File: src/rtl/tx_packet_framer.sv
// Transmit packet framer: payload FIFO plus a preamble/SFD/length/payload
// serializer emitting MSB-first dibits under a valid/ready handshake.
module tx_packet_framer #(
   parameter int          DEPTH     = 64,
   parameter int          PRE_BYTES = 4,
   parameter logic [7:0]  SFD       = 8'hA7,
   localparam int         AW        = $clog2(DEPTH),
   localparam int         CW        = AW + 1
) (
   input  logic          clk,
   input  logic          reset,
   input  logic          wr_en,
   input  logic [7:0]    wr_data,
   input  logic          len_wr_en,
   input  logic [7:0]    len_data,
   input  logic          tx_en,
   output logic [1:0]    sym_out,
   output logic          sym_valid,
   input  logic          sym_ready,
   output logic          busy,
   output logic          done,
   output logic [CW-1:0] fifo_count,
   output logic          fifo_full,
   output logic          fifo_empty,
   output logic          overflow,
   output logic          start_err,
   output logic          aborted
);

   typedef enum logic [2:0] {
      S_IDLE,
      S_PRE,
      S_SOF,
      S_LEN,
      S_PAY
   } state_t;

   state_t        state_q, state_d;
   logic [7:0]    shift_q, shift_d;
   logic [1:0]    dib_q, dib_d;
   logic [7:0]    cnt_q, cnt_d;
   logic [7:0]    len_q, len_d;
   logic [7:0]    cur_len_q, cur_len_d;
   logic          tx_en_q;
   logic          done_q, done_d;
   logic          ovf_q, ovf_d;
   logic          serr_q, serr_d;
   logic          abt_q, abt_d;
   logic [AW-1:0] wptr_q, wptr_d;
   logic [AW-1:0] rptr_q, rptr_d;
   logic [CW-1:0] count_q, count_d;
   logic [7:0]    mem_q [DEPTH];

   logic          full, rise, fall, len_ok;
   logic          push, pop, flush;
   logic [7:0]    head;

   assign full   = (count_q == CW'(DEPTH));
   assign rise   = tx_en & ~tx_en_q;
   assign fall   = ~tx_en & tx_en_q;
   assign len_ok = (len_q != 8'd0) && (32'(count_q) >= 32'(len_q));
   assign head   = mem_q[rptr_q];

   always_comb begin
      state_d   = state_q;
      shift_d   = shift_q;
      dib_d     = dib_q;
      cnt_d     = cnt_q;
      len_d     = len_q;
      cur_len_d = cur_len_q;
      done_d    = 1'b0;
      ovf_d     = ovf_q;
      serr_d    = serr_q;
      abt_d     = abt_q;
      wptr_d    = wptr_q;
      rptr_d    = rptr_q;
      count_d   = count_q;
      pop       = 1'b0;
      flush     = 1'b0;

      if (len_wr_en) len_d = len_data;

      if (state_q == S_IDLE) begin
         if (rise) begin
            if (len_ok) begin
               state_d   = S_PRE;
               shift_d   = 8'h55;
               dib_d     = 2'd0;
               cnt_d     = 8'd0;
               cur_len_d = len_q;
               ovf_d     = 1'b0;
               serr_d    = 1'b0;
               abt_d     = 1'b0;
            end else begin
               serr_d = 1'b1;
            end
         end
      end else if (fall) begin
         state_d = S_IDLE;
         flush   = 1'b1;
         abt_d   = 1'b1;
      end else if (sym_ready) begin
         if (dib_q != 2'd3) begin
            shift_d = {shift_q[5:0], 2'b00};
            dib_d   = dib_q + 2'd1;
         end else begin
            // next byte loads on the same edge as the last dibit transfer
            dib_d = 2'd0;
            cnt_d = cnt_q + 8'd1;
            unique case (state_q)
               S_PRE: begin
                  if (cnt_q == 8'(PRE_BYTES - 1)) begin
                     state_d = S_SOF;
                     shift_d = SFD;
                     cnt_d   = 8'd0;
                  end else begin
                     shift_d = 8'h55;
                  end
               end
               S_SOF: begin
                  state_d = S_LEN;
                  shift_d = cur_len_q;
               end
               S_LEN: begin
                  state_d = S_PAY;
                  shift_d = head;
                  pop     = 1'b1;
                  cnt_d   = 8'd0;
               end
               S_PAY: begin
                  if (cnt_q == cur_len_q - 8'd1) begin
                     state_d = S_IDLE;
                     done_d  = 1'b1;
                  end else begin
                     shift_d = head;
                     pop     = 1'b1;
                  end
               end
               default: ;
            endcase
         end
      end

      push = wr_en & ~full & ~flush;
      if (wr_en && full) ovf_d = 1'b1;

      if (flush) begin
         rptr_d  = wptr_q;
         count_d = '0;
      end else begin
         if (push) wptr_d = wptr_q + AW'(1);
         if (pop)  rptr_d = rptr_q + AW'(1);
         if (push && !pop)      count_d = count_q + CW'(1);
         else if (pop && !push) count_d = count_q - CW'(1);
      end
   end

   always_ff @(posedge clk or posedge reset) begin
      if (reset) begin
         state_q   <= S_IDLE;
         shift_q   <= '0;
         dib_q     <= '0;
         cnt_q     <= '0;
         len_q     <= '0;
         cur_len_q <= '0;
         tx_en_q   <= 1'b0;
         done_q    <= 1'b0;
         ovf_q     <= 1'b0;
         serr_q    <= 1'b0;
         abt_q     <= 1'b0;
         wptr_q    <= '0;
         rptr_q    <= '0;
         count_q   <= '0;
      end else begin
         state_q   <= state_d;
         shift_q   <= shift_d;
         dib_q     <= dib_d;
         cnt_q     <= cnt_d;
         len_q     <= len_d;
         cur_len_q <= cur_len_d;
         tx_en_q   <= tx_en;
         done_q    <= done_d;
         ovf_q     <= ovf_d;
         serr_q    <= serr_d;
         abt_q     <= abt_d;
         wptr_q    <= wptr_d;
         rptr_q    <= rptr_d;
         count_q   <= count_d;
      end
   end

   // storage needs no reset; occupancy is tracked by the pointers
   always_ff @(posedge clk) begin
      if (push) mem_q[wptr_q] <= wr_data;
   end

   assign busy       = (state_q != S_IDLE);
   assign sym_valid  = busy;
   assign sym_out    = busy ? shift_q[7:6] : 2'b00;
   assign done       = done_q;
   assign fifo_count = count_q;
   assign fifo_full  = full;
   assign fifo_empty = (count_q == '0);
   assign overflow   = ovf_q;
   assign start_err  = serr_q;
   assign aborted    = abt_q;

endmodule

File: config.mk
export PLATFORM = asap7
export DESIGN_NAME = tx_packet_framer
export DESIGN_NICKNAME = d
export VERILOG_FILES = /design/src/rtl/tx_packet_framer.sv
export SDC_FILE = /design/constraint.sdc
export NUM_CORES = 1
export LEC_CHECK = 0
export ABC_AREA = 1
export CAP_MARGIN = 30
export CORE_MARGIN = 0.75
export CORE_UTILIZATION = 60
export CORNER = TC
export DETAILED_ROUTE_END_ITERATION = 8
export DONT_BUFFER_PORTS = 1
export HOLD_SLACK_MARGIN = 8.0
export PLACE_DENSITY_LB_ADDON = 0.25
export REMOVE_ABC_BUFFERS = 1
export SLEW_MARGIN = 20
export SYNTH_ARGS = -nofsm -noshare
export SYNTH_HDL_FRONTEND = slang
export SYNTH_SLANG_ARGS = --single-unit
File: constraint.sdc
# times in ps, capacitances in fF
create_clock -name clk -period 1185 [get_ports clk]
set_input_delay 59.25 -clock clk [delete_from_list [all_inputs] [get_ports clk]]
set_output_delay 59.25 -clock clk [all_outputs]
set_load 0.5 [all_outputs]
# After elaboration in Yosys (flattened, before gate mapping)
# Memories as Yosys holds them, arrays and structs flattened.
# Index checks and enable logic that the tools add are counted.
[word_totals] ff_bits=61 ram_bits=512 in_bits=22 wordCells=137 memories=1
[classes] addsub=7 magnitude_cmp=1 eq_ne=16 mux=61 n_bitwise=8 reduce_logical=29
[memory_table] memory="mem_q" words=64 word_bits=8 rd=1 rd_ports_with_merged_regs=0 wr=1 line_no="52" source="logic [7:0] mem_q [DEPTH];"
[ops] cell="8-bit two-way mux" count=15
[ops] cell="8-bit one-hot mux with 4 select lines" count=1
[ops] cell="3-bit two-way mux" count=8
[ops] cell="1-bit two-way mux" count=22
[ops] cell="7-bit two-way mux" count=3
[ops] cell="8-bit one-hot mux with 2 select lines" count=1
[ops] cell="2-bit two-way mux" count=7
[ops] cell="6-bit by 1-bit adder with 6-bit output, second input constant" count=2
[ops] cell="6-bit two-way mux" count=2
[ops] cell="4-bit inequality test, second input constant" count=3
[ops] cell="3-bit one-hot mux with 4 select lines" count=1
[ops] cell="2-bit nonzero test" count=6
[ops] cell="6-bit nonzero test" count=2
[ops] cell="3-bit AND reduction" count=3
[ops] cell="3-bit nonzero test" count=3
[ops] cell="8-bit by 1-bit adder with 8-bit output, second input constant" count=1
[ops] cell="8-bit by 2-bit equality test with 1-bit output, second input constant" count=1
[ops] cell="8-bit equality test" count=1
[ops] cell="7-bit by 8-bit >= comparator with 1-bit output" count=1
[ops] cell="2-bit inequality test, second input constant" count=4
[ops] cell="8-bit nonzero test" count=1
[ops] cell="8-bit by 1-bit subtractor with 8-bit output, second input constant" count=1
[ops] cell="7-bit by 1-bit adder with 7-bit output, second input constant" count=1
[ops] cell="7-bit equality test, second input constant" count=1
[ops] cell="other kinds (19)" count=31

# Longest topological paths before layout
# Gate-level depths: netlist of run 1.
[logic_depth] ltp_word=12 mapped_depth=18 ltp_nobuf=17

# Least setup slack after synthesis of run 1
# OpenSTA, ideal clock, no wires.
[synth_path] path_kind="register to register" startpoint="register cur_len_q[0]" endpoint="register count_q[4], in the netlist fifo_count[4]" setup_ps=23.8 arrival_time_ps=436.5 path_slack_ps=724.7 path_stages_with_launch=19 path_buffers=1 synth_period_minus_slack_ps=460.3 cell_sequence="DFFASRHQNx1 > NAND2x2 > NOR2x2 > INVx1 > NAND2x1 > XOR2x2 > NAND2x1 > NOR3x1 > OAI21x1 > AOI21x1 > BUFx6f > INVx3 > FAx1 > INVx1 > OAI21x1 > NOR2x1 > NOR2x1 > XOR2x1 > OAI21x1"
[synth_between] elab_chain_cells=12
[synth_lines] element="from (decl)" line_no="43" source="logic [7:0] cur_len_q, cur_len_d;"
[synth_lines] element="from (signal assigned)" line_no="180" source="cur_len_q <= cur_len_d;"
[synth_lines] element="8-bit by 1-bit subtractor with 8-bit output *" line_no="131" source="if (cnt_q == cur_len_q - 8'd1) begin"
[synth_lines] element="8-bit equality test *" line_no="131"
[synth_lines] element="1-bit two-way mux *" line_no="131"
[synth_lines] element="1-bit one-hot mux with 2 select lines *" line_no="110" source="unique case (state_q)"
[synth_lines] element="1-bit two-way mux *" line_no="103" source="if (dib_q != 2'd3) begin"
[synth_lines] element="1-bit two-way mux *" line_no="102" source="end else if (sym_ready) begin"
[synth_lines] element="1-bit two-way mux *" line_no="98" source="end else if (fall) begin"
[synth_lines] element="1-bit two-way mux *" line_no="83" source="if (state_q == S_IDLE) begin"
[synth_lines] element="1-bit logical NOT" line_no="153" source="if (push && !pop) count_d = count_q + CW'(1);"
[synth_lines] element="1-bit logical AND" line_no="153"
[synth_lines] element="7-bit two-way mux" line_no="153"
[synth_lines] element="7-bit two-way mux" line_no="147" source="if (flush) begin"
[synth_lines] element="to (signal assigned)" line_no="188" source="count_q <= count_d;"
[synth_lines] element="to (decl)" line_no="51" source="logic [CW-1:0] count_q, count_d;"
# Mark *: on every way between the ends. The rest lies on a longest branch, timed or not.
# A chain may end at the register's enable or synchronous reset.

# Final worst setup path of run 1
[layout_path] startpoint="register rptr_q[0]" endpoint="register shift_q[2]"
[layout_between] elab_chain_cells=7
[layout_lines] element="from (decl)" line_no="50" source="logic [AW-1:0] rptr_q, rptr_d;"
[layout_lines] element="from (signal assigned)" line_no="187" source="rptr_q <= rptr_d;"
[layout_lines] element="memory read 64 x 8 bit *"
[layout_lines] element="8-bit two-way mux" line_no="131"
[layout_lines] element="8-bit one-hot mux with 4 select lines *" line_no="110"
[layout_lines] element="8-bit two-way mux *" line_no="103"
[layout_lines] element="8-bit two-way mux *" line_no="102"
[layout_lines] element="8-bit two-way mux *" line_no="98"
[layout_lines] element="8-bit two-way mux *" line_no="83"
[layout_lines] element="to (signal assigned)" line_no="176" source="shift_q <= shift_d;"
[layout_lines] element="to (decl)" line_no="39" source="logic [7:0] shift_q, shift_d;"
# Mark *: on every way between the ends. The rest lies on a longest branch, timed or not. The select of a mux whose other input is x is not followed.

==> results.md, run 1 <==
- Number of endpoints failing setup at the final stage: 0
- Data arrival, critical path: 661 ps
- Top fanout value on the critical path: approximately 170
- Longest Clk Path Bufs: 3
- Number of iterations in the first detailed-routing pass: 4
- Placed instance area: about 390 um^2
- Data required, critical path: 1275 ps
- Kind of launch point of the worst setup path: flop
- Final Slew Violations: 20
- Async S/R FF share, synth: 0.106
- Net Sw Frac: 0.345
- Num rows: 95
- Worst-path cell chain: BUFx10 -> INVx3 -> NOR2x1 -> BUFx3 -> BUFx16f -> BUFx16f -> AO21x1 -> AO221x1 -> AND3x1 -> OR3x1 -> AO21x1 -> NAND2x1 -> OAI21x1 -> NAND2x1 -> OAI22x1
- Via count of the first global-routing pass: 24548
- Dominant cell type by area after synthesis: DFFHQNx1_ASAP7_75t_R
- Worst slew pin tran: 339 ps
- Clock sink total: 573
- Chip Width: 27.3 um
- Largest stage delay on the critical path: 61 ps
- Length of routed M4 wiring: 1210 um
- Clock power share: 0.165
- Iteration-0 DRC Markers: 830
- PwrDens: 6400 nW/um^2
- Average routed wire per standard cell: 2.74 um
- Number of buffers created by CTS: 30
- Die height: 27.3 um
- Buffers on Ports: 0
- Finished Cell Area: 413 um^2
- Remaining global-route overflow: 0
- Share of layout cells above drive strength 1: 0.210
- Max Clk Rate: 1750 MHz
- Total negative setup slack: 0 ps
- Number of vias in the routed layout: 28013
- Slew headroom: -0.0582
- Cells after synthesis: 3159
- Count of placed standard cells in the final layout, fillers left out: roughly 3400
- Number of unique standard cell types used by synthesis: 41
- Outcome: finished with violations
- Global-route wire length before repair: 13800 um
- HPWL after detailed placement: roughly 5500 um
- Final hold violation count: 0
- Comb pwr share: 0.439
- Nets@finish: 3122
- Worst-path cell with the longest stage delay: DFFASRHQNx1_ASAP7_75t_R
- Class of the tightest hold or removal check: in2reg
- CTS tree: built
- Total net switching power: 913 uW
- Core Area: 661 um^2
- Avg Vias per Cell: about 8.3
- Largest cells by area after synthesis: DFFHQNx1_ASAP7_75t_R, AO21x1_ASAP7_75t_R, OA21x2_ASAP7_75t_R, NAND2x1_ASAP7_75t_R, NOR2x1_ASAP7_75t_R
- Clock skew after layout: 12.9 ps
- Clock latency of the later-clocked register in the worst-skew pair: 106 ps
- Average instance area after synthesis: 0.126 um^2
- DRC violation count after routing: 0
- Synthesis-to-finish area growth: 3.44%
- Total power: between 2 and 3 mW
- Violations in the final reports: max-slew violations
- CTS root buf: BUFx8_ASAP7_75t_R
- Instance count after placement with tap cells included: 3243
- M2 wire length: 3340 um
- VDD IR max: 3.02 mV
- Final estimated routing congestion in global placement: 0.586
- Proportion of netlist area held by the largest area contributor: 0.374
- I/O pin count: 39
- Total Die Area: between 700 and 800 um^2
- Flop pwr share: 0.395
- Total of warnings raised by yosys: 1
- Class of the most critical setup path: reg2reg
- DR WL M3: 4480 um
- Gr usage total: 0.147
- Clock-pin transition on the worst setup and hold timing paths: 18 ps
- Final ANT Viol Nets: 0
- Tcrit/Tclk final: 0.482
- Pint: 1.73 mW
- CTS H-tree lvls: 1
- Sequential-to-total area share from yosys stat: 0.432
- Number of maximum-capacitance constraint violations: 0
- Maximum number of pins on one net before global-route repair: 166
- Predominant post-synthesis flop cell: DFFHQNx1_ASAP7_75t_R
- Effective utilization at floorplan: 0.604
- Number of fillers in the final layout: around 3400
- Antenna fix cells: 0
- Final critical-path required period: 571 ps
- RSZ-0062 raised after global routing: false
- Leak: around 350 nW
- Post-synthesis instance area: between 300 and 400 um^2
- Total of flip-flops plus latches after synthesis: 573
- Cts repair resizes: 0
- CP endpoint kind: flop
- Final wirelength: between 9000 and 10000 um
## layout make-up
type,instances,area [um^2],share of cell area
clock buffer,50,13.3,0.0322
clock inverter,5,0.437,0.00106
inverter,344,15.3,0.0370
multi-input combinational,2010,195,0.471
sequential,573,172,0.417
tap,238,6.94,0.0168
tie,61,2.67,0.00646
timing repair buffer,79,7.29,0.0176
## per-layer routing
| metal | vias up | GRT usage |
|---|---|---|
| M7 | - | 0 |
| M6 | 0 | 0 |
| M5 | 2 | 0.0161 |
| M4 | 159 | 0.0264 |
| M3 | 2094 | 0.306 |
| M2 | 15509 | 0.364 |
| M1 | 10249 | - |
## power groups by stage
| stage | sequential [mW] | combinational, mW | clock (mW) |
|---|---|---|---|
| 6_report | 1.05 | 1.16 | 0.437 |
| 3_5_place_dp | 1.07 | 1.12 | 0 |
| 2_1_floorplan | 1.09 | 0.957 | 0 |
| 4_1_cts | 1.05 | 1.14 | 0.436 |
| 5_1_grt | 1.05 | 1.20 | 0.452 |
| 3_3_place_gp | 1.06 | 1.11 | 0 |
## placed cells by master, fill, tap and decap left out, types with 56 or more instances in the layout
master,count
DFFHQNx1_ASAP7_75t_R,512
AO21x1_ASAP7_75t_R,506
OA21x2_ASAP7_75t_R,408
NAND2x1_ASAP7_75t_R,373
NOR2x1_ASAP7_75t_R,343
INVx1_ASAP7_75t_R,332
AO221x1_ASAP7_75t_R,91
DFFASRHQNx1_ASAP7_75t_R,61
TIEHIx1_ASAP7_75t_R,61
BUFx2_ASAP7_75t_R,61
AND3x1_ASAP7_75t_R,56
## logic make-up (layout without fill, tap and decap cells)
group / after synthesis / count (layout) / share of synthesized area
buffers and inverters: 575 / 478 / 0.0804
XOR/XNOR: 20 / 20 / 0.00814
adder cells (fa/ha/maj): 1 / 1 / 0.000511
flip-flops: 573 / 573 / 0.432
AO/OA/AOI/OAI: 1146 / 1146 / 0.292
AND/OR/NAND/NOR: 843 / 843 / 0.187
other: 1 / 61 / 0.000110
## synth_stat cells, types with 2 or more instances
| master | count |
|---|---|
| DFFASRHQNx1_ASAP7_75t_R | 61 |
| OAI21x1_ASAP7_75t_R | 34 |
| OR2x2_ASAP7_75t_R | 2 |
| XOR2x1_ASAP7_75t_R | 3 |
| INVx3_ASAP7_75t_R | 2 |
| NAND2x2_ASAP7_75t_R | 3 |
| AOI221x1_ASAP7_75t_R | 3 |
| BUFx2_ASAP7_75t_R | 225 |
| AO22x1_ASAP7_75t_R | 2 |
| OA21x2_ASAP7_75t_R | 408 |
| AO221x1_ASAP7_75t_R | 91 |
| DFFHQNx1_ASAP7_75t_R | 512 |
| OA22x2_ASAP7_75t_R | 2 |
| NOR2x2_ASAP7_75t_R | 2 |
| NOR3x1_ASAP7_75t_R | 4 |
| AND3x1_ASAP7_75t_R | 56 |
| AOI22x1_ASAP7_75t_R | 2 |
| OA211x2_ASAP7_75t_R | 50 |
| BUFx3_ASAP7_75t_R | 5 |
| NAND2x1_ASAP7_75t_R | 373 |
| AO21x1_ASAP7_75t_R | 506 |
| AND2x2_ASAP7_75t_R | 23 |
| NOR2x1_ASAP7_75t_R | 343 |
| OR4x1_ASAP7_75t_R | 2 |
| OAI22x1_ASAP7_75t_R | 11 |
| AND5x1_ASAP7_75t_R | 3 |
| OR3x1_ASAP7_75t_R | 27 |
| AND4x1_ASAP7_75t_R | 3 |
| AOI21x1_ASAP7_75t_R | 34 |
| INVx1_ASAP7_75t_R | 341 |
| XOR2x2_ASAP7_75t_R | 16 |
## repair_timing
item,in CTS,in global routing
hold buffers,56,2
endpoints found under the setup margin,0,0
hold endpoints to repair,345,6
setup buffers,0,0
## registers in the layout, summed over array words and instances (netlist names)
register / cells
mem_q: 512
cnt_q: 8
cur_len_q: 8
len_q: 8
shift_q: 8
fifo_count: 7
rptr_q: 6
wptr_q: 6
state_q: 3
dib_q: 2
aborted: 1
done: 1
overflow: 1
start_err: 1
tx_en_q: 1
## critical path, delay by kind of cell (launching register included)
kind                   cells  cell delay (ps)
AOI/OAI and AO/OA          5              117
buffers and inverters      5              215
and+or+nand+nor            5              115
DFF                        1               61
## path summary, 6_finish.rpt
check,from,to,slack (ps),cells after the start
worst min register to register,shift_q[4]$_DFFE_PP0P_,shift_q[4]$_DFFE_PP0P_,58,1
worst max register to register,rptr_q[0]$_DFFE_PP0P_,shift_q[2]$_DFFE_PP0P_,614,15
worst min-delay path,wr_data[1],mem_q[33][1]$_DFFE_PP_,16,2
min in group asynchronous,reset,fifo_count[4]$_DFFE_PP0P_,19,4
worst max-delay path,rptr_q[0]$_DFFE_PP0P_,shift_q[2]$_DFFE_PP0P_,614,15
max in group asynchronous,reset,shift_q[2]$_DFFE_PP0P_,1106,4
## stage by stage
step | worst slack (ps) | util | hold slack [ps]
after floorplan | -720 | - | 48.9
after global placement | 629 | 0.596 | 49.1
after detailed placement | 630 | 0.596 | 49.1
after CTS | 621 | 0.623 | 10.4
after global routing | 601 | 0.625 | 11.9
final | 614 | 0.625 | 15.9
Note: power is estimated with default switching activity, not from simulation.
==> run 2, diff against run 1 <==
==> constraint.sdc (replaced) <==
# times in ps, capacitances in fF
create_clock -name clk -period 575 [get_ports clk]
set_input_delay 28.75 -clock clk [delete_from_list [all_inputs] [get_ports clk]]
set_output_delay 28.75 -clock clk [all_outputs]
set_load 0.5 [all_outputs]
==> run 2 against run 1 <==
- the run now ends clean
- sequential share of layout area decreased by 0.36 points
- critical path depth decreased by 5
- via count decreased by 0.17%
- clock skew increased by 1.4 ps
- sequential power increased by 100%
- count of clock-buffer cells in the layout decreased by 3
- first-iteration DRC count decreased by 6.1%
- global-route usage about the same
- wire length decreased by 0.11%
- final cell count increased by 1.4%
- final area increased by 0.87%
==> results.md, run 2 (same netlist as run 1, synthesis figures left out) <==
- Register containing the most flip-flops in the final layout: mem_q
- Nets@finish: 3172 (+1.6%)
- Antenna fix cells: 0 (unchanged)
- Data required, critical path: 663 ps (-612 ps)
- DRC violation count after routing: 0 (unchanged)
- Final ANT Viol Nets: 0 (unchanged)
- Final critical-path required period: 508 ps (-63.2 ps)
- Clock-pin transition on the worst setup and hold timing paths: 22 ps (+4 ps)
- RSZ-0062 raised after global routing: false
- Chip Width: 27.3 um (unchanged)
- Instance count after placement with tap cells included: 3259 (+0.49%)
- Number of vias in the routed layout: 27964 (-0.17%)
- Num rows: 95 (unchanged)
- Final estimated routing congestion in global placement: 0.581 (-0.77%)
- Max Clk Rate: 1970 MHz (+12%)
- Clock sink total: 573 (unchanged)
- Most common cell after layout, fill and taps aside: DFFHQNx1_ASAP7_75t_R
- Total Die Area: 745 um^2 (unchanged)
- Slew headroom: 0.109 (+0.167)
- Number of maximum-capacitance constraint violations: 0 (unchanged)
- Maximum number of pins on one net before global-route repair: 97 (-42%)
- FF-to-FF setup slack: 67 ps (-547 ps)
- Number of flip-flops in the largest register: 512 (unchanged)
- Average routed wire per standard cell: 2.70 um (-1.5%)
- Remaining global-route overflow: 0 (unchanged)
- Capture instance of the worst register-to-register path: mem_q[4][2]$_DFFE_PP_
- Core Area: 661 um^2 (unchanged)
- Endpoint of the most critical setup path: mem_q[4][2]$_DFFE_PP_
- Final hold violation count: 0 (unchanged)
- Placed instance area: 395 um^2 (+0.40%)
- Class of the tightest hold or removal check: in2reg
- Longest Clk Path Bufs: 3 (unchanged)
- Number of endpoints failing setup at the final stage: 0 (unchanged)
- PwrDens: 13100 nW/um^2 (+110%)
- Share of layout cells above drive strength 1: 0.222 (+0.0117)
- I/O pin count: 39 (unchanged)
- CTS root buf: BUFx8_ASAP7_75t_R
- Clock skew after layout: 14.3 ps (+1.40 ps)
- Iteration-0 DRC Markers: 779 (-6.1%)
- HPWL after detailed placement: 5530 um (+0.41%)
- Kind of launch point of the worst setup path: flop
- VDD IR max: 6.24 mV (+110%)
- Timing startpoint of the critical path: state_q[2]$_DFFE_PP0P_
- Effective utilization at floorplan: 0.604 (unchanged)
- Final wirelength: 9190 um (-0.11%)
- Leak: 359 nW (+1.2%)
- Critical R2R Launch: state_q[2]$_DFFE_PP0P_
- Synthesis-to-finish area growth: 4.34%
- Finished Cell Area: 417 um^2 (+0.87%)
- Number of buffers created by CTS: 30 (unchanged)
- Post-CTS repair timing setup buffer count: 0 (unchanged)
- CTS H-tree lvls: 1 (unchanged)
- Final Slew Violations: 0 (-100%)
- Via count of the first global-routing pass: 24590 (+0.17%)
- Class of the most critical setup path: reg2reg
- Count of hold buffers inserted by post-cts repair: 95 (+70%)
- Worst Reg2Reg Path Length in Cells: 10 (-5)
- Count of placed standard cells in the final layout, fillers left out: 3407 (+1.4%)
- Global-route wire length before repair: 13800 um (-0.17%)
- Outcome: completed
- Gr usage total: 0.147 (-0.000210)
- Tcrit/Tclk final: 0.883 (+0.401)
- Worst slew pin tran: 285 ps (-53.5 ps)
- Clock latency of the later-clocked register in the worst-skew pair: 107 ps (about the same)
- Number of iterations in the first detailed-routing pass: 4 (unchanged)
- CP endpoint kind: flop
- Avg Vias per Cell: 8.21 (-1.6%)
- Data arrival, critical path: 595 ps (-65 ps)
- Commonest cells after routing, fill and taps aside: DFFHQNx1_ASAP7_75t_R, AO21x1_ASAP7_75t_R, OA21x2_ASAP7_75t_R
- Buffers on Ports: 0 (unchanged)
- Die height: 27.3 um (unchanged)
- Top fanout value on the critical path: 16 (-90%)
- CTS tree: built
## run 2: cell count changes in the layout (fill, tap and decap cells not counted), sizes merged
| cell | change |
|---|---|
| BUF | +47 |
| INV | -1 |
| CKINVDC | +1 |
## run 2: critical path, cell delays in order (launching register included)
cell and delay, ps:
DFFASRHQNx1_ASAP7_75t_R 75, INVx1_ASAP7_75t_R 37, NOR2x2_ASAP7_75t_R 33, INVx3_ASAP7_75t_R 24, NAND2x1_ASAP7_75t_R 39, AND3x1_ASAP7_75t_R 45, AND3x1_ASAP7_75t_R 71, NAND2x1_ASAP7_75t_R 80
NAND2x1_ASAP7_75t_R 28, OA21x2_ASAP7_75t_R 25, BUFx2_ASAP7_75t_R 18
## run 2: metal layers
layer	GRT usage	wire length, um	up-vias
M7	0	0	-
M6	0	11	0
M5	0.0196	194	6
M4	0.0361	1220	169
M3	0.314	4590	1977
M2	0.342	3170	15468
M1	-	-	10344
## run 2: worst min-delay path by stage
stage / end / cells past startpoint / startpoint
after global routing: mem_q[51][7]$_DFFE_PP_ / 3 / wr_data[7]
after detailed placement: tx_en_q$_DFF_PP0_ / 0 / tx_en
after floorplan: tx_en_q$_DFF_PP0_ / 0 / tx_en
after CTS: mem_q[36][0]$_DFFE_PP_ / 3 / wr_data[0]
final: mem_q[51][0]$_DFFE_PP_ / 3 / wr_data[0]
after global placement: tx_en_q$_DFF_PP0_ / 0 / tx_en
## run 2: stage by stage
step	hold slack, ps	setup slack (ps)	setup TNS [ps]	power (mW)	util
after floorplan	18.4	-1330	-13418	4.21	-
after global placement	18.6	90.4	0	4.50	0.598
after detailed placement	18.6	80.0	0	4.53	0.598
after CTS	8.93	74.1	0	5.43	0.630
after global routing	8.25	50.1	0	5.61	0.631
final	10.7	67.4	0	5.47	0.631
## run 2: cell type report
class | instances | area [um^2]
well taps | 238 | 6.94
flip-flops and latches | 573 | 172
multi-input cells | 2010 | 195
inverters | 344 | 15.3
clock buffers | 47 | 13.3
repair buffers | 129 | 10.7
tie cells | 61 | 2.67
clock inverters | 5 | 0.642
fillers | 3316 | 244
## run 2: power breakdown
part / leakage, nW / switching [mW] / total, mW / internal [mW]
Combinational: 215 / 1.24 / 2.41 / 1.17
Sequential: 123 / 0.242 / 2.15 / 1.91
Clock: 21.2 / 0.416 / 0.908 / 0.492
Total: 359 / 1.89 / 5.47 / 3.57
==> run 3, diff against run 2 <==
--- a/config.mk
+++ b/config.mk
@@ -19,3 +19,4 @@
 export SYNTH_ARGS = -nofsm -noshare
 export SYNTH_HDL_FRONTEND = slang
 export SYNTH_SLANG_ARGS = --single-unit
+export TNS_END_PERCENT = 100
==> constraint.sdc (replaced) <==
# times in ps, capacitances in fF
create_clock -name clk -period 480 [get_ports clk]
set_input_delay 24 -clock clk [delete_from_list [all_inputs] [get_ports clk]]
set_output_delay 24 -clock clk [all_outputs]
set_load 0.5 [all_outputs]
==> run 3 against run 2 <==
- the flow now finishes with violations (negative setup slack)
- final cell count up 1.2%
- count of clock-buffer cells in the layout up 2
- combinational power up 22%
- hold slack better by 1.0 ps
- wire length up 1.5%
- via count up 0.83%
- sequential share of layout area down 0.29 points
- flip-flop and latch count unchanged
- global-route usage up 0.24 points
- power up 19%
- die area unchanged
- non-clock buffer count up 36
- critical endpoint is now mem_q[12][0]$_DFFE_PP_
- largest power group unchanged
==> results.md, run 3 (same netlist as run 1, synthesis figures left out) <==
- FF+latch area: 172 um^2 (unchanged)
- Class of the most critical setup path: reg2reg
- Timing startpoint of the critical path: state_q[2]$_DFFE_PP0P_
- Clock skew after layout: 15.3 ps (+1.02 ps)
- Critical R2R Launch: state_q[2]$_DFFE_PP0P_
- RSZ-0062 raised after global routing: true
- Antenna fix cells: 0 (unchanged)
- I/O pin count: 39 (unchanged)
- Top fanout value on the critical path: 16 (unchanged)
- Maximum number of pins on one net before global-route repair: 97 (unchanged)
- FF-to-FF setup slack: -0.02 ps (-67 ps)
- Total net switching power: 2.29 mW (+21%)
- Number of iterations in the first detailed-routing pass: 4 (unchanged)
- Outcome: finished with violations
- Kind of launch point of the worst setup path: flop
- Final critical-path required period: 480 ps (-27.6 ps)
- Commonest cells after routing, fill and taps aside: DFFHQNx1_ASAP7_75t_R, AO21x1_ASAP7_75t_R, OA21x2_ASAP7_75t_R
- Worst Reg2Reg Path Length in Cells: 9 (-1)
- Clock-pin transition on the worst setup and hold timing paths: 18 ps (-4 ps)
- Total Die Area: 745 um^2 (unchanged)
- Largest stage delay on the critical path: 81 ps (about the same)
- Chip Width: 27.3 um (unchanged)
- Max Clk Rate: 2080 MHz (+5.7%)
- Final ANT Viol Nets: 0 (unchanged)
- Data arrival, critical path: 570 ps (-26 ps)
- Combined area of the multi-input logic cells: 195 um^2 (about the same)
- Nets@finish: 3209 (+1.2%)
- Via count of the first global-routing pass: 25093 (+2.0%)
- Longest Clk Path Bufs: 3 (unchanged)
- PwrDens: 15500 nW/um^2 (+18%)
- Synthesis-to-finish area growth: 5.07%
- Clock latency of the later-clocked register in the worst-skew pair: 108 ps (about the same)
- CTS tree: built
- DR WL M3: 4630 um (+0.91%)
- Worst-path cell with the longest stage delay: NAND2x1_ASAP7_75t_R
- Length of routed M4 wiring: 1230 um (+0.74%)
- Final hold violation count: 0 (unchanged)
- Number of vias in the routed layout: 28197 (+0.83%)
- Remaining global-route overflow: 0 (unchanged)
- Avg Vias per Cell: 8.18 (-0.34%)
- DRC violation count after routing: 0 (unchanged)
- Average routed wire per standard cell: 2.71 um (+0.36%)
- Number of fillers in the final layout: 3363 (+1.4%)
- Register containing the most flip-flops in the final layout: mem_q
- Final Slew Violations: 0 (unchanged)
- Class of the tightest hold or removal check: in2reg
- M2 wire length: 3290 um (+3.8%)
- Share of layout cells above drive strength 1: 0.232 (+0.0103)
- Most common cell after layout, fill and taps aside: DFFHQNx1_ASAP7_75t_R
- Flop pwr share: 0.394 (about the same)
- Worst slew pin tran: 260 ps (-24.9 ps)
- Worst Slack Setup Final: -0.0240 ps (-67.4 ps)
- Worst-path cell chain: INVx2 -> NOR2x2 -> INVx3 -> NAND2x1 -> AND3x1 -> AND3x1 -> NAND2x1 -> NAND2x1 -> OA21x2
- Num rows: 95 (unchanged)
- HPWL after detailed placement: 5780 um (+4.7%)
- Net Sw Frac: 0.351 (+0.00450)
- Number of buffers created by CTS: 31 (+3.3%)
- Share of the core filled with cells: 0.635 (+0.00441)
- Number of flip-flops in the largest register: 512 (unchanged)
- VDD IR max: 7.61 mV (+22%)
- CTS H-tree lvls: 1 (unchanged)
- Violations in the final reports: negative setup slack
- Die height: 27.3 um (unchanged)
- Endpoint of the most critical setup path: mem_q[12][0]$_DFFE_PP_
- Capture instance of the worst register-to-register path: mem_q[12][0]$_DFFE_PP_
- Most common cell type on the critical path: NAND2x1_ASAP7_75t_R
- Slew headroom: 0.187 (+0.0777)
- Global-route wire length before repair: 14000 um (+1.7%)
- CP endpoint kind: flop
- Gr usage total: 0.149 (+0.00243)
- Leak: 364 nW (+1.4%)
- Core Area: 661 um^2 (unchanged)
- Final estimated routing congestion in global placement: 0.580 (-0.21%)
- Buffers on Ports: 0 (unchanged)
- Total power: 6.52 mW (+19%)
- Iteration-0 DRC Markers: 819 (+5.1%)
- Clock sink total: 573 (unchanged)
- Data required, critical path: 570 ps (-93 ps)
- Clock power share: 0.157 (-0.009)
- Pint: 4.23 mW (+18%)
- CTS root buf: BUFx8_ASAP7_75t_R
- Number of maximum-capacitance constraint violations: 0 (unchanged)
- Tcrit/Tclk final: 1.00 (+0.117)
- Final wirelength: 9330 um (+1.5%)
- Effective utilization at floorplan: 0.604 (unchanged)
- Comb pwr share: 0.450 (+0.009)
- Number of endpoints failing setup at the final stage: 1 (+1)
## run 3: what timing repair did
item | in CTS | in global routing
setup buffers | 0 | 3
hold buffers | 95 | 5
setup endpoints to repair | 0 | 273
hold endpoints to repair | 414 | 35
## run 3: area by class of cell
cell class,count,share of cell area
multi-input combinational,2010,0.464
inverter,344,0.0364
clock inverter,7,0.00219
tie,61,0.00636
tap,238,0.0165
sequential,573,0.411
timing repair buffer,165,0.0346
clock buffer,49,0.0284
## run 3: worst min path at each step
stage | from | endpoint | slack, ps | cells after the start
floorplan | tx_en | tx_en_q$_DFF_PP0_ | 14 | 0
global placement | tx_en | tx_en_q$_DFF_PP0_ | 14 | 0
detailed placement | tx_en | tx_en_q$_DFF_PP0_ | 14 | 0
CTS | wr_data[1] | mem_q[4][1]$_DFFE_PP_ | 9 | 3
global route | wr_data[1] | mem_q[0][1]$_DFFE_PP_ | 12 | 3
finish | wr_data[5] | mem_q[33][5]$_DFFE_PP_ | 12 | 2
## run 3: per-stage QoR
stage / TNS (ps) / hold WS, ps / worst slack [ps] / cell area (um^2) / cells
2_1_floorplan: -14748 / 13.6 / -1425 / 385 / 2988
3_3_place_gp: 0 / 13.9 / 12.5 / 398 / 3286
3_5_place_dp: 0 / 14.0 / 6.07 / 398 / 3286
4_1_cts: 0 / 8.66 / 0.875 / 418 / 3437
5_1_grt: -1040 / 11.6 / -13.8 / 420 / 3447
6_report: -0.0240 / 11.8 / -0.0240 / 420 / 3447
## run 3: power by group through the flow
stage | sequential, mW | clock (mW) | combinational (mW)
5_1_grt | 2.59 | 1.06 | 3.03
3_3_place_gp | 2.61 | 0 | 2.80
3_5_place_dp | 2.62 | 0 | 2.83
6_report | 2.57 | 1.02 | 2.93
2_1_floorplan | 2.68 | 0 | 2.34
4_1_cts | 2.57 | 1.02 | 2.88
## run 3: critical path: cells and delay by family, from the launching register on
family          cells  cell delay [ps]
buf+inv             2               50
compound gates      1               27
flops               1               75
simple gates        6              301
## run 3: layer usage
layer,GRT usage,vias up,share of wire
M7,0.000755,-,0.00054
M6,0.0000847,2,0.00043
M5,0.0186,4,0.018
M4,0.0280,172,0.13
M3,0.312,2066,0.50
M2,0.365,15530,0.35
M1,-,10423,-
